File: config.mk
export PLATFORM = asap7
export DESIGN_NAME = fpdivit
export DESIGN_NICKNAME = d
export VERILOG_FILES = /design/src/rtl/fpdivit.sv
export SDC_FILE = /design/constraint.sdc
export NUM_CORES = 1
export LEC_CHECK = 0
export BUFFER_PORTS_ARGS = -buffer_cell BUFx2_ASAP7_75t_R
export CAP_MARGIN = 20
export CORE_ASPECT_RATIO = 2
export CORE_MARGIN = 0.5
export CORE_UTILIZATION = 35
export CORNER = BC
export DETAILED_ROUTE_END_ITERATION = 6
export GPL_ROUTABILITY_DRIVEN = 0
export GPL_TIMING_DRIVEN = 1
export PLACE_DENSITY_LB_ADDON = 0.25
export SETUP_SLACK_MARGIN = 30.0
export SLEW_MARGIN = 5
export SYNTH_ARGS = -nofsm -noshare
export SYNTH_HDL_FRONTEND = slang
export SYNTH_SLANG_ARGS = --single-unit
export TNS_END_PERCENT = 30
File: constraint.sdc
# times in ps, capacitances in fF
create_clock -name clk -period 1450 [get_ports clk]
set_clock_uncertainty 10 [all_clocks]
set_input_delay 362.5 -clock clk [delete_from_list [all_inputs] [get_ports clk]]
set_output_delay 362.5 -clock clk [all_outputs]
set_load 5 [all_outputs]
File: src/rtl/fpdivit.sv
// Fixed-point iterative divider: c = (a << d) / b, truncated toward zero.
// Restoring division, one quotient bit per cycle, snd/rcv val/rdy handshake.
module fpdivit #(
  parameter int n    = 32,
  parameter int d    = 16,
  parameter bit sign = 1'b1
) (
  input  logic         clk,
  input  logic         reset,
  input  logic         snd_val,
  output logic         snd_rdy,
  input  logic [n-1:0] a,
  input  logic [n-1:0] b,
  output logic         rcv_val,
  input  logic         rcv_rdy,
  output logic [n-1:0] c,
  output logic         err
);

  localparam int W  = n + d;
  localparam int CW = $clog2(W);
  localparam logic [CW-1:0] LAST = CW'(W - 1);

  localparam logic [1:0] S_IDLE = 2'd0;
  localparam logic [1:0] S_CALC = 2'd1;
  localparam logic [1:0] S_FIX  = 2'd2;
  localparam logic [1:0] S_DONE = 2'd3;

  localparam logic [n-1:0] MAX_POS = {1'b0, {(n-1){1'b1}}};
  localparam logic [n-1:0] MIN_NEG = {1'b1, {(n-1){1'b0}}};
  localparam logic [n-1:0] ALL_ONE = {n{1'b1}};

  logic [1:0]    r_state;
  logic [n-1:0]  r_bmag;
  logic [W-1:0]  r_num;
  logic [n-1:0]  r_rem;
  logic [W-1:0]  r_quo;
  logic [CW-1:0] r_cnt;
  logic          r_neg;
  logic          r_aneg;
  logic          r_bzero;
  logic          r_snd_rdy;
  logic          r_rcv_val;
  logic [n-1:0]  r_c;
  logic          r_err;

  logic [n-1:0]  w_amag;
  logic [n-1:0]  w_bmag;
  logic          w_neg;
  logic [n:0]    w_rem_sh;
  logic [n:0]    w_rem_diff;
  logic          w_ge;
  logic          w_ovf;
  logic [n-1:0]  w_c_fix;
  logic          w_err_fix;

  // Operand magnitudes and result sign at accept
  always_comb begin
    w_amag = a;
    w_bmag = b;
    w_neg  = 1'b0;
    if (sign && a[n-1]) begin
      w_amag = -a;
    end else begin
      w_amag = a;
    end
    if (sign && b[n-1]) begin
      w_bmag = -b;
    end else begin
      w_bmag = b;
    end
    if (sign) begin
      w_neg = a[n-1] ^ b[n-1];
    end else begin
      w_neg = 1'b0;
    end
  end

  // One restoring step; the difference can never exceed n bits in magnitude,
  // so its top bit doubles as the borrow.
  always_comb begin
    w_rem_sh   = {r_rem, r_num[W-1]};
    w_rem_diff = w_rem_sh - {1'b0, r_bmag};
    w_ge       = ~w_rem_diff[n];
  end

  // Saturation, divide-by-zero and final sign correction
  always_comb begin
    w_ovf     = 1'b0;
    w_c_fix   = r_quo[n-1:0];
    w_err_fix = 1'b0;
    if (!sign) begin
      w_ovf = |r_quo[W-1:n];
    end else if (r_neg) begin
      w_ovf = (|r_quo[W-1:n]) | (r_quo[n-1] & (|r_quo[n-2:0]));
    end else begin
      w_ovf = (|r_quo[W-1:n]) | r_quo[n-1];
    end
    if (r_bzero) begin
      w_err_fix = 1'b1;
      w_c_fix   = sign ? (r_aneg ? MIN_NEG : MAX_POS) : ALL_ONE;
    end else if (w_ovf) begin
      w_err_fix = 1'b1;
      w_c_fix   = sign ? (r_neg ? MIN_NEG : MAX_POS) : ALL_ONE;
    end else begin
      w_err_fix = 1'b0;
      w_c_fix   = r_neg ? -r_quo[n-1:0] : r_quo[n-1:0];
    end
  end

  // Control FSM and datapath registers
  always_ff @(posedge clk or posedge reset) begin
    if (reset) begin
      r_state   <= S_IDLE;
      r_bmag    <= '0;
      r_num     <= '0;
      r_rem     <= '0;
      r_quo     <= '0;
      r_cnt     <= '0;
      r_neg     <= 1'b0;
      r_aneg    <= 1'b0;
      r_bzero   <= 1'b0;
      r_snd_rdy <= 1'b1;
      r_rcv_val <= 1'b0;
      r_c       <= '0;
      r_err     <= 1'b0;
    end else begin
      case (r_state)
        S_IDLE: begin
          if (snd_val) begin
            r_bmag    <= w_bmag;
            r_num     <= {w_amag, {d{1'b0}}};
            r_rem     <= '0;
            r_quo     <= '0;
            r_cnt     <= '0;
            r_neg     <= w_neg;
            r_aneg    <= sign & a[n-1];
            r_bzero   <= (b == '0);
            r_snd_rdy <= 1'b0;
            r_state   <= S_CALC;
          end
        end
        S_CALC: begin
          r_rem <= w_ge ? w_rem_diff[n-1:0] : w_rem_sh[n-1:0];
          r_quo <= {r_quo[W-2:0], w_ge};
          r_num <= {r_num[W-2:0], 1'b0};
          r_cnt <= r_cnt + CW'(1);
          if (r_cnt == LAST) begin
            r_state <= S_FIX;
          end
        end
        S_FIX: begin
          r_c       <= w_c_fix;
          r_err     <= w_err_fix;
          r_rcv_val <= 1'b1;
          r_state   <= S_DONE;
        end
        S_DONE: begin
          if (rcv_rdy) begin
            r_rcv_val <= 1'b0;
            r_snd_rdy <= 1'b1;
            r_state   <= S_IDLE;
          end
        end
        default: begin
          r_state   <= S_IDLE;
          r_snd_rdy <= 1'b1;
          r_rcv_val <= 1'b0;
        end
      endcase
    end
  end

  assign snd_rdy = r_snd_rdy;
  assign rcv_val = r_rcv_val;
  assign c       = r_c;
  assign err     = r_err;

endmodule

==> impl_metrics.toml, run 1 <==
[yosys]
async_flop_share = 1.00
yosys_warnings = 1
synth_area_um2 = 189
ys_seq_area_frac = 0.380
yosys_register_bits = 190
synth_flop_cell = "DFFASRHQNx1"
netlist_instances = 1305
avgSynthCellArea_um2 = 0.145
synthDistinctLibCells = 44

[worst_hold_path]
hold_path_end = "r_num[26]"
hold_class = "flip-flop to flip-flop"
hold_start = "r_num[26]"
whs_path_depth = 1

[timing]
period_minus_slack_ps = 670
timing.fmax_mhz = 1490
report.final.setup_viol = 0
fin_ws_ps = 780
hold_viol = 0
max_slew.worst_pin.slew_ps = 240
finalSetupTns_ps = 0
fin_crit_sh = 0.462
slew_headroom = 0.251
drv_slew = 0
rsz0062_at_grt = "no"

[worst_setup_path]
timing.rr.start = "r_bmag[0]"
r2r_end = "r_rem[27]"
ff2ff_path_depth = 13
ff2ff_setup_slack_ps = 1016
cp-end-kind = "flip-flop"
crit_type = "input pin to flip-flop"
startpoint_type = "input pin"
worst_ep_arrival_time_ps = 703
cp_data_required_time_ps = 1483
cp_max_fo = 10

[placement]
dp_hpwl_mm = 2.96
portBuffers = 102
dpl_worst_slack_ps = 721

[outcome]
status = "finished clean"

[power]
power.density_mw_per_mm2 = 7120
peakVddDrop_mv = 2.33
cellLeakagePower_nw = 113

[floorplanning]
die_area_um2 = 591
start_util = 0.354
rows = 121
die_h_um = 33.9
core_um2 = 535
die_x_um = 17.4
ios = 103

[clocking]
clk_latency_ps = 63
clockBufferDepth = 2
clkTransAtPathRegs_ps = 12
cts.sinks = 190
tritoncts = "built"
post_cts_resized = 0
htreeDepth = 4
cts_buffers = 17
hold_buffers = 0
postCtsSetupBuffers = 0
cts_root_buffer = "BUFx8"

[routing]
drtAntennaViolNets = 0
m4_length_um = 174
wirelength_mm = 3.95
routedWlPerCell_um = 2.20
routed_via_density = 7.09
route.m3.wl_mm = 2.38
vias = 12707
drcViolationCount = 0
dr.pass1.iters = 4
drt-initial-drc-count = 251
m2Wirelength_mm = 1.31

[global_routing]
grt-busiest-layer = "M3"
use_m2 = 0.154
grt_max_degree = 102
grt_pass1_vias = 11864
grtUsagem4 = 0.0135
grt_pass1_wl_mm = 6.13
grt_util_m3 = 0.199
grtUsageTotal = 0.0812
overflow = 0

[finish]
fillers = 2678
n_antenna_cell = 0
regArea_um2 = 72.0
multi_input_area_um2 = 106
nNetsFinal = 1606
drive_above_1_share = 0.355
area_growth_pct = 13.7

[flow_run]
drv_cap = 0
==> worst max path at each step <==
stage / end / depth (start not counted) / startpoint
after global routing: r_bmag[26] / 11 / b[4]
after CTS: r_bmag[26] / 11 / b[4]
after detailed placement: r_bmag[26] / 11 / b[4]
after floorplan: snd_rdy / 1 / reset
final: r_bmag[26] / 11 / b[4]
after global placement: r_bmag[26] / 11 / b[4]
==> registers in the layout, summed over array words and instances (netlist names) <==
name / count
r_neg: 1
r_num: 32
r_quo: 48
r_bzero: 1
snd_rdy: 1
r_rem: 32
r_cnt: 6
err: 1
r_state: 2
r_bmag: 32
c: 32
rcv_val: 1
r_aneg: 1
==> synth_stat cells, types with 5 or more instances <==
library cell  instances  area, um2
AND2x2               80       7.00
AND3x1               42       3.67
AND4x1               15       1.53
AO21x1              110       9.62
AO221x1               7       1.02
AO32x1               36       4.20
AOI21x1              17       1.98
BUFx2                80       5.83
DFFASRHQNx1         190       72.0
INVx1               109       4.77
MAJx2                17       2.23
NAND2x1              46       4.02
NOR2x1               25       2.19
OA211x2              19       2.22
OA21x2               93       9.49
OA222x2              11       1.92
OA22x2                5      0.729
OAI21x1              71       8.28
OAI22x1              53       7.73
OR2x2                25       2.19
OR3x1                43       3.76
OR4x1                14       1.43
OR5x1                 9       1.05
XNOR2x2             107       17.2
XOR2x2               36       5.77
==> layout make-up <==
type                    count  area share
multi-input cells         920       0.493
flip-flops and latches    190       0.335
tie cells                 190      0.0386
repair buffers            109      0.0377
well taps                 242      0.0328
clock buffers              20      0.0276
inverters                 109      0.0223
clock inverters            12      0.0135
==> routing by layer <==
layer	vias up	part of all wire
M7	-	0
M6	0	0
M5	0	0.021
M4	57	0.044
M3	437	0.60
M2	7339	0.33
M1	4874	-
==> cell families after synthesis <==
kind of cell / share of synthesized area
simple gates: 0.151
flops: 0.380
buf+inv: 0.0595
other cells: 0.000231
xor+xnor: 0.124
fa+ha+maj: 0.0129
compound gates: 0.272
==> report_power, final <==
group	leakage [nW]	internal, W	switching (W)	total, W
combinational	84.8	0.000488	0.000430	0.000918
clock	7.07	0.000125	0.0000934	0.000218
sequential	21.0	0.000288	0.000108	0.000396
total	113	0.000900	0.000632	0.00153
==> placed cells by master (no fill, tap or decap), types with 14 or more instances in the layout <==
cell,Yosys,layout
OAI22x1,53,53
OR4x1,14,14
XOR2x2,36,36
AOI21x1,17,17
AND3x1,42,42
AND2x2,80,80
AND4x1,15,15
AO32x1,36,36
NOR2x1,25,25
OA21x2,93,93
OA211x2,19,19
OR2x2,25,25
OAI21x1,71,71
AO21x1,110,110
MAJx2,17,17
OR3x1,43,43
BUFx2,80,102
TIEHIx1,1,190
NAND2x1,46,44
DFFASRHQNx1,190,190
XNOR2x2,107,107
BUFx16f,0,16
INVx1,109,108
==> metrics by stage <==
stage          cells  hold slack (ps)  cell area (um2)  power [W]   util
6_report        1792             28.0              215    0.00153  0.403
3_3_place_gp    1760             27.7              206    0.00131  0.386
5_1_grt         1792             29.1              215    0.00159  0.403
2_1_floorplan   1494             26.3              198    0.00122      -
4_1_cts         1792             28.3              215    0.00154  0.403
3_5_place_dp    1760             28.1              206    0.00132  0.386
==> worst max-delay path, stage by stage <==
cell and delay (ps):
BUFx2 14, OR5x1 43, OR5x1 49, OR3x1 33
OR3x2 33, OR5x1 45, OR3x1 45, OR3x1 28
NAND2x1 11, XNOR2x1 19, OA21x2 17
Power figures use the tool's default switching activity.
==> run 2, diff against run 1 <==
==> constraint.sdc (replaced) <==
# times in ps, capacitances in fF
create_clock -name clk -period 630 [get_ports clk]
set_clock_uncertainty 10 [all_clocks]
set_input_delay 157.5 -clock clk [delete_from_list [all_inputs] [get_ports clk]]
set_output_delay 157.5 -clock clk [all_outputs]
set_load 5 [all_outputs]
==> impl_metrics.toml, run 2 (same netlist as run 1, synthesis figures left out) <==
[timing]
rsz0062_at_grt = "no"
report.final.setup_viol = 0
fin_crit_sh = 0.742
hold_viol = 0
period_minus_slack_ps = 468
timing.fmax_mhz = 2140
slew_headroom = 0.232
finalSetupTns_ps = 0
drv_slew = 0
max_slew.worst_pin.slew_ps = 246
fin_ws_ps = 162

[floorplanning]
start_util = 0.354
rows = 121
die_x_um = 17.4
die_h_um = 33.9
die_area_um2 = 591
ios = 103
core_um2 = 535

[worst_hold_path]
hold_path_end = "r_num[21]"
hold_class = "flip-flop to flip-flop"
whs_path_depth = 1
hold_start = "r_num[21]"

[routing]
drtAntennaViolNets = 0
routed_via_density = 7.08
dr.pass1.iters = 4
drcViolationCount = 0
vias = 12717
drt-initial-drc-count = 321
wirelength_mm = 4.01
routedWlPerCell_um = 2.23

[worst_setup_path]
worst_ep_arrival_time_ps = 500
timing.rr.start = "r_num[47]"
r2r_end = "r_rem[29]"
startpoint_type = "input pin"
cp_max_fo = 10
cp_data_required_time_ps = 663
ff2ff_setup_slack_ps = 191
cp-end-kind = "flip-flop"
crit_type = "input pin to flip-flop"
ff2ff_path_depth = 12

[power]
power.density_mw_per_mm2 = 16400
cellLeakagePower_nw = 113
peakVddDrop_mv = 5.88

[clocking]
tritoncts = "built"
postCtsSetupBuffers = 0
clk_latency_ps = 65
cts.sinks = 190
cts_buffers = 17
clkTransAtPathRegs_ps = 12
clockBufferDepth = 2
post_cts_resized = 0
cts_root_buffer = "BUFx8"
htreeDepth = 4
hold_buffers = 0

[global_routing]
overflow = 0
grt_pass1_vias = 12187
grt_pass1_wl_mm = 6.28
grt_max_degree = 78
grtUsageTotal = 0.0829

[finish]
drive_above_1_share = 0.356
n_antenna_cell = 0
registers.top_by_ff_count = "r_quo"
nNetsFinal = 1610
largest_reg_flops = 48
fillers = 2724
final_cell_mix = "190 x DFFASRHQNx1, 190 x TIEHIx1, 110 x AO21x1"
area_growth_pct = 13.9

[placement]
dp_hpwl_mm = 3.02
portBuffers = 102
dpl_worst_slack_ps = 106

[flow_run]
drv_cap = 0

[outcome]
status = "finished clean"
-- run 2: cell types whose count changed in the layout (fill, tap and decap cells not counted), sizes merged --
cell     delta
BUF         +6
INV         -1
CKINVDC     -1
-- run 2: worst max path at each step --
| stage | startpoint | endpoint | slack, ps | cells past startpoint |
|---|---|---|---|---|
| after floorplan | b[4] | r_bmag[26] | 151 | 11 |
| after global placement | b[4] | r_bmag[26] | 110 | 11 |
| after detailed placement | b[4] | r_bmag[26] | 106 | 11 |
| after CTS | b[4] | r_bmag[26] | 166 | 11 |
| after global routing | b[4] | r_bmag[26] | 158 | 11 |
| final | b[4] | r_bmag[26] | 162 | 11 |
-- run 2: through the flow --
stage	instances	hold WS (ps)	cell area (um2)	util	total power (W)
5_1_grt	1796	29.5	216	0.403	0.00366
4_1_cts	1796	28.4	216	0.403	0.00355
6_report	1796	28.1	216	0.403	0.00353
3_3_place_gp	1764	27.8	207	0.387	0.00303
2_1_floorplan	1494	26.3	198	-	0.00281
3_5_place_dp	1764	28.1	207	0.387	0.00304
-- run 2: final cells by class --
class	instances	area (um2)	area share
repair buffers	113	8.63	0.0400
clock inverters	10	2.61	0.0121
well taps	242	7.06	0.0327
inverters	109	4.81	0.0223
flip-flops and latches	190	72.0	0.334
clock buffers	22	6.09	0.0283
multi-input cells	920	106	0.492
tie cells	190	8.31	0.0385
-- run 2: metal layers --
metal  global-route usage  routed length (um)  vias to the layer above
M1                      -                   -                     4882
M2                  0.158                1310                     7359
M3                  0.205                2440                      414
M4                 0.0124                 177                       60
M5                 0.0194                  84                        2
M6                      0                   0                        0
M7                      0                   0                        -
-- run 2: power breakdown --
part           internal, W  leakage [nW]  switching (W)  total [W]
registers         0.000661          21.0       0.000240   0.000902
clock network     0.000290          7.10       0.000212   0.000502
logic              0.00113          85.4        0.00100    0.00213
total              0.00208           113        0.00146    0.00353
-- run 2: worst max-delay path: stages --
cell and delay [ps]:
BUFx2 14, OR5x1 43, OR5x1 50, OR3x1 33
OR3x2 32, OR5x1 46, OR3x1 46, OR3x1 28
NAND2x1 11, XNOR2x1 19, OA21x2 17
==> run 3, diff against run 2 <==
--- a/config.mk
+++ b/config.mk
@@ -5,6 +5,7 @@
 export SDC_FILE = /design/constraint.sdc
 export NUM_CORES = 1
 export LEC_CHECK = 0
+export ABC_AREA = 1
 export BUFFER_PORTS_ARGS = -buffer_cell BUFx2_ASAP7_75t_R
 export CAP_MARGIN = 20
 export CORE_ASPECT_RATIO = 2
==> constraint.sdc (replaced) <==
# times in ps, capacitances in fF
create_clock -name clk -period 460 [get_ports clk]
set_clock_uncertainty 10 [all_clocks]
set_input_delay 115 -clock clk [delete_from_list [all_inputs] [get_ports clk]]
set_output_delay 115 -clock clk [all_outputs]
set_load 5 [all_outputs]
==> impl_metrics.toml, run 3 <==
[clocking]
tritoncts = "built"
clkTransAtPathRegs_ps = 15
htreeDepth = 4
post_cts_resized = 0
hold_buffers = 0
clk_latency_ps = 65
cts_root_buffer = "BUFx8"
cts.sinks = 190
postCtsSetupBuffers = 0
clockBufferDepth = 2
cts_buffers = 17

[yosys]
synth_common_cells = "268 x INVx1, 190 x DFFASRHQNx1, 173 x OAI21x1"
synth.most_common_cell = "INVx1"
async_flop_share = 1.00
yosys.area.top_type = "DFFASRHQNx1"
synthDistinctLibCells = 41
synthTopCellsByArea = "DFFASRHQNx1 33%, OAI21x1 9.2%, XOR2x2 7.4%"
avgSynthCellArea_um2 = 0.129
netlist_instances = 1696
ys_seq_area_frac = 0.330
synth_flop_cell = "DFFASRHQNx1"
yosys_warnings = 1
synth_area_um2 = 218
yosys_register_bits = 190
synth_top_cell_area_share = 0.330

[finish]
nNetsFinal = 2024
largest_reg_flops = 48
area_growth_pct = 12.8
fin_area_um2 = 246
n_antenna_cell = 0
registers.top_by_ff_count = "r_quo"
drive_above_1_share = 0.218
layout_commonest_cell = "INVx1"
final_cell_mix = "266 x INVx1, 190 x DFFASRHQNx1, 190 x TIEHIx1"

[placement]
post_dp_cell_area_um2 = 238
dp_hpwl_mm = 3.98
portBuffers = 102

[timing]
period_minus_slack_ps = 351
timing.fmax_mhz = 2850
rsz0062_at_grt = "no"
finalSetupTns_ps = 0
hold_viol = 0
fin_crit_sh = 0.764
max_slew.worst_pin.slew_ps = 195
slew_headroom = 0.391
report.final.setup_viol = 0
hold_slack_ps = 28.3
drv_slew = 0

[worst_setup_path]
cpMostUsedCell = "OAI21x1"
ff2ff_setup_slack_ps = 109
critPathSlowestCell = "DFFASRHQNx1"
critPathBufInv = 3
r2r_end = "r_rem[17]"
crit_start = "r_bmag[0]"
ff2ff_path_depth = 13
cp_max_fo = 17
cp_data_required_time_ps = 497
crit_type = "flip-flop to flip-flop"
slowest_delay_ps = 52
startpoint_type = "flip-flop"
path_cells = "INVx1 -> NAND2x1 -> INVx1 -> FAx1 -> AOI21x1 -> OAI21x1 -> AOI21x1 -> OAI21x1 -> NOR2x1 -> NOR2x2 -> BUFx6f -> NOR2x1 -> OAI21x1"
timing.rr.start = "r_bmag[0]"
cp-end-kind = "flip-flop"
cp_top_family = "compound AO/OA/AOI/OAI gates"
worst_ep_arrival_time_ps = 388

[routing]
routed_via_density = 6.76
dr.pass1.iters = 4
drtAntennaViolNets = 0
wirelength_mm = 4.99
drt-initial-drc-count = 263
vias = 15056
drcViolationCount = 0
routedWlPerCell_um = 2.24

[floorplanning]
rows = 130
die_x_um = 18.7
core_um2 = 618
ios = 103
die_area_um2 = 677
die_h_um = 36.3
start_util = 0.353

[worst_hold_path]
whs_path_depth = 1
hold_start = "r_num[29]"
hold_class = "flip-flop to flip-flop"
hold_path_end = "r_num[29]"

[global_routing]
grtUsageTotal = 0.0919
grt_pass1_vias = 14675
grt_pass1_wl_mm = 7.75
grt_max_degree = 71
overflow = 0

[power]
finalPower_w = 0.00528
cellLeakagePower_nw = 129
power.density_mw_per_mm2 = 21500
peakVddDrop_mv = 6.31

[flow_run]
drv_cap = 0

[outcome]
status = "finished clean"
## run 3: cell types whose count changed in the layout (fill, tap and decap cells not counted), moves of 42 or more
cell / before / now
INVx1: 108 / 266
OA21x2: 93 / 31
NOR2x1: 25 / 160
XNOR2x2: 107 / 38
XOR2x2: 36 / 101
NAND2x1: 44 / 151
OR3x1: 43 / 1
OAI21x1: 71 / 173
AOI21x1: 17 / 109
## run 3: layout make-up
type	count	area, um2
clock buffer	17	5.31
clock inverter	15	2.86
fill	3113	372
inverter	277	12.3
multi-input combinational	1156	128
sequential	190	72.0
tap	260	7.58
tie	190	8.31
timing repair buffer	123	9.51
## run 3: cells by family (layout without fill, tap and decap cells)
kind of cell / after synthesis / count (layout) / share of synthesized area
other cells: 1 / 190 / 0.000200
xor+xnor: 139 / 139 / 0.102
compound gates: 513 / 513 / 0.261
buf+inv: 349 / 432 / 0.0821
flops: 190 / 190 / 0.330
fa+ha+maj: 8 / 8 / 0.00515
simple gates: 496 / 496 / 0.219
## run 3: per-layer routing
layer / track usage / vias up / routed length (um)
M7: 0 / - / 0
M6: 0 / 0 / 0
M5: 0.0251 / 0 / 153
M4: 0.0104 / 77 / 173
M3: 0.238 / 467 / 3120
M2: 0.162 / 8639 / 1540
M1: - / 5873 / -
## run 3: power breakdown
group	total, W	switching [W]	internal (W)
registers	0.00100	0.000196	0.000809
logic	0.00361	0.00214	0.00147
clock network	0.000670	0.000308	0.000362
## run 3: worst max path at each step
stage | to | slack, ps | depth (start not counted)
6_report | r_rem[17] | 109 | 13
5_1_grt | r_rem[21] | 98 | 12
4_1_cts | r_rem[30] | 113 | 12
3_5_place_dp | r_num[43] | 107 | 13
3_3_place_gp | r_num[43] | 109 | 13
2_1_floorplan | snd_rdy | 86 | 1
## run 3: per-stage QoR
step / setup slack [ps] / std cells / utilization
4_1_cts: 113 / 2228 / 0.398
5_1_grt: 98.4 / 2228 / 0.398
3_3_place_gp: 109 / 2196 / 0.385
3_5_place_dp: 107 / 2196 / 0.385
2_1_floorplan: 85.7 / 1885 / -
6_report: 109 / 2228 / 0.398
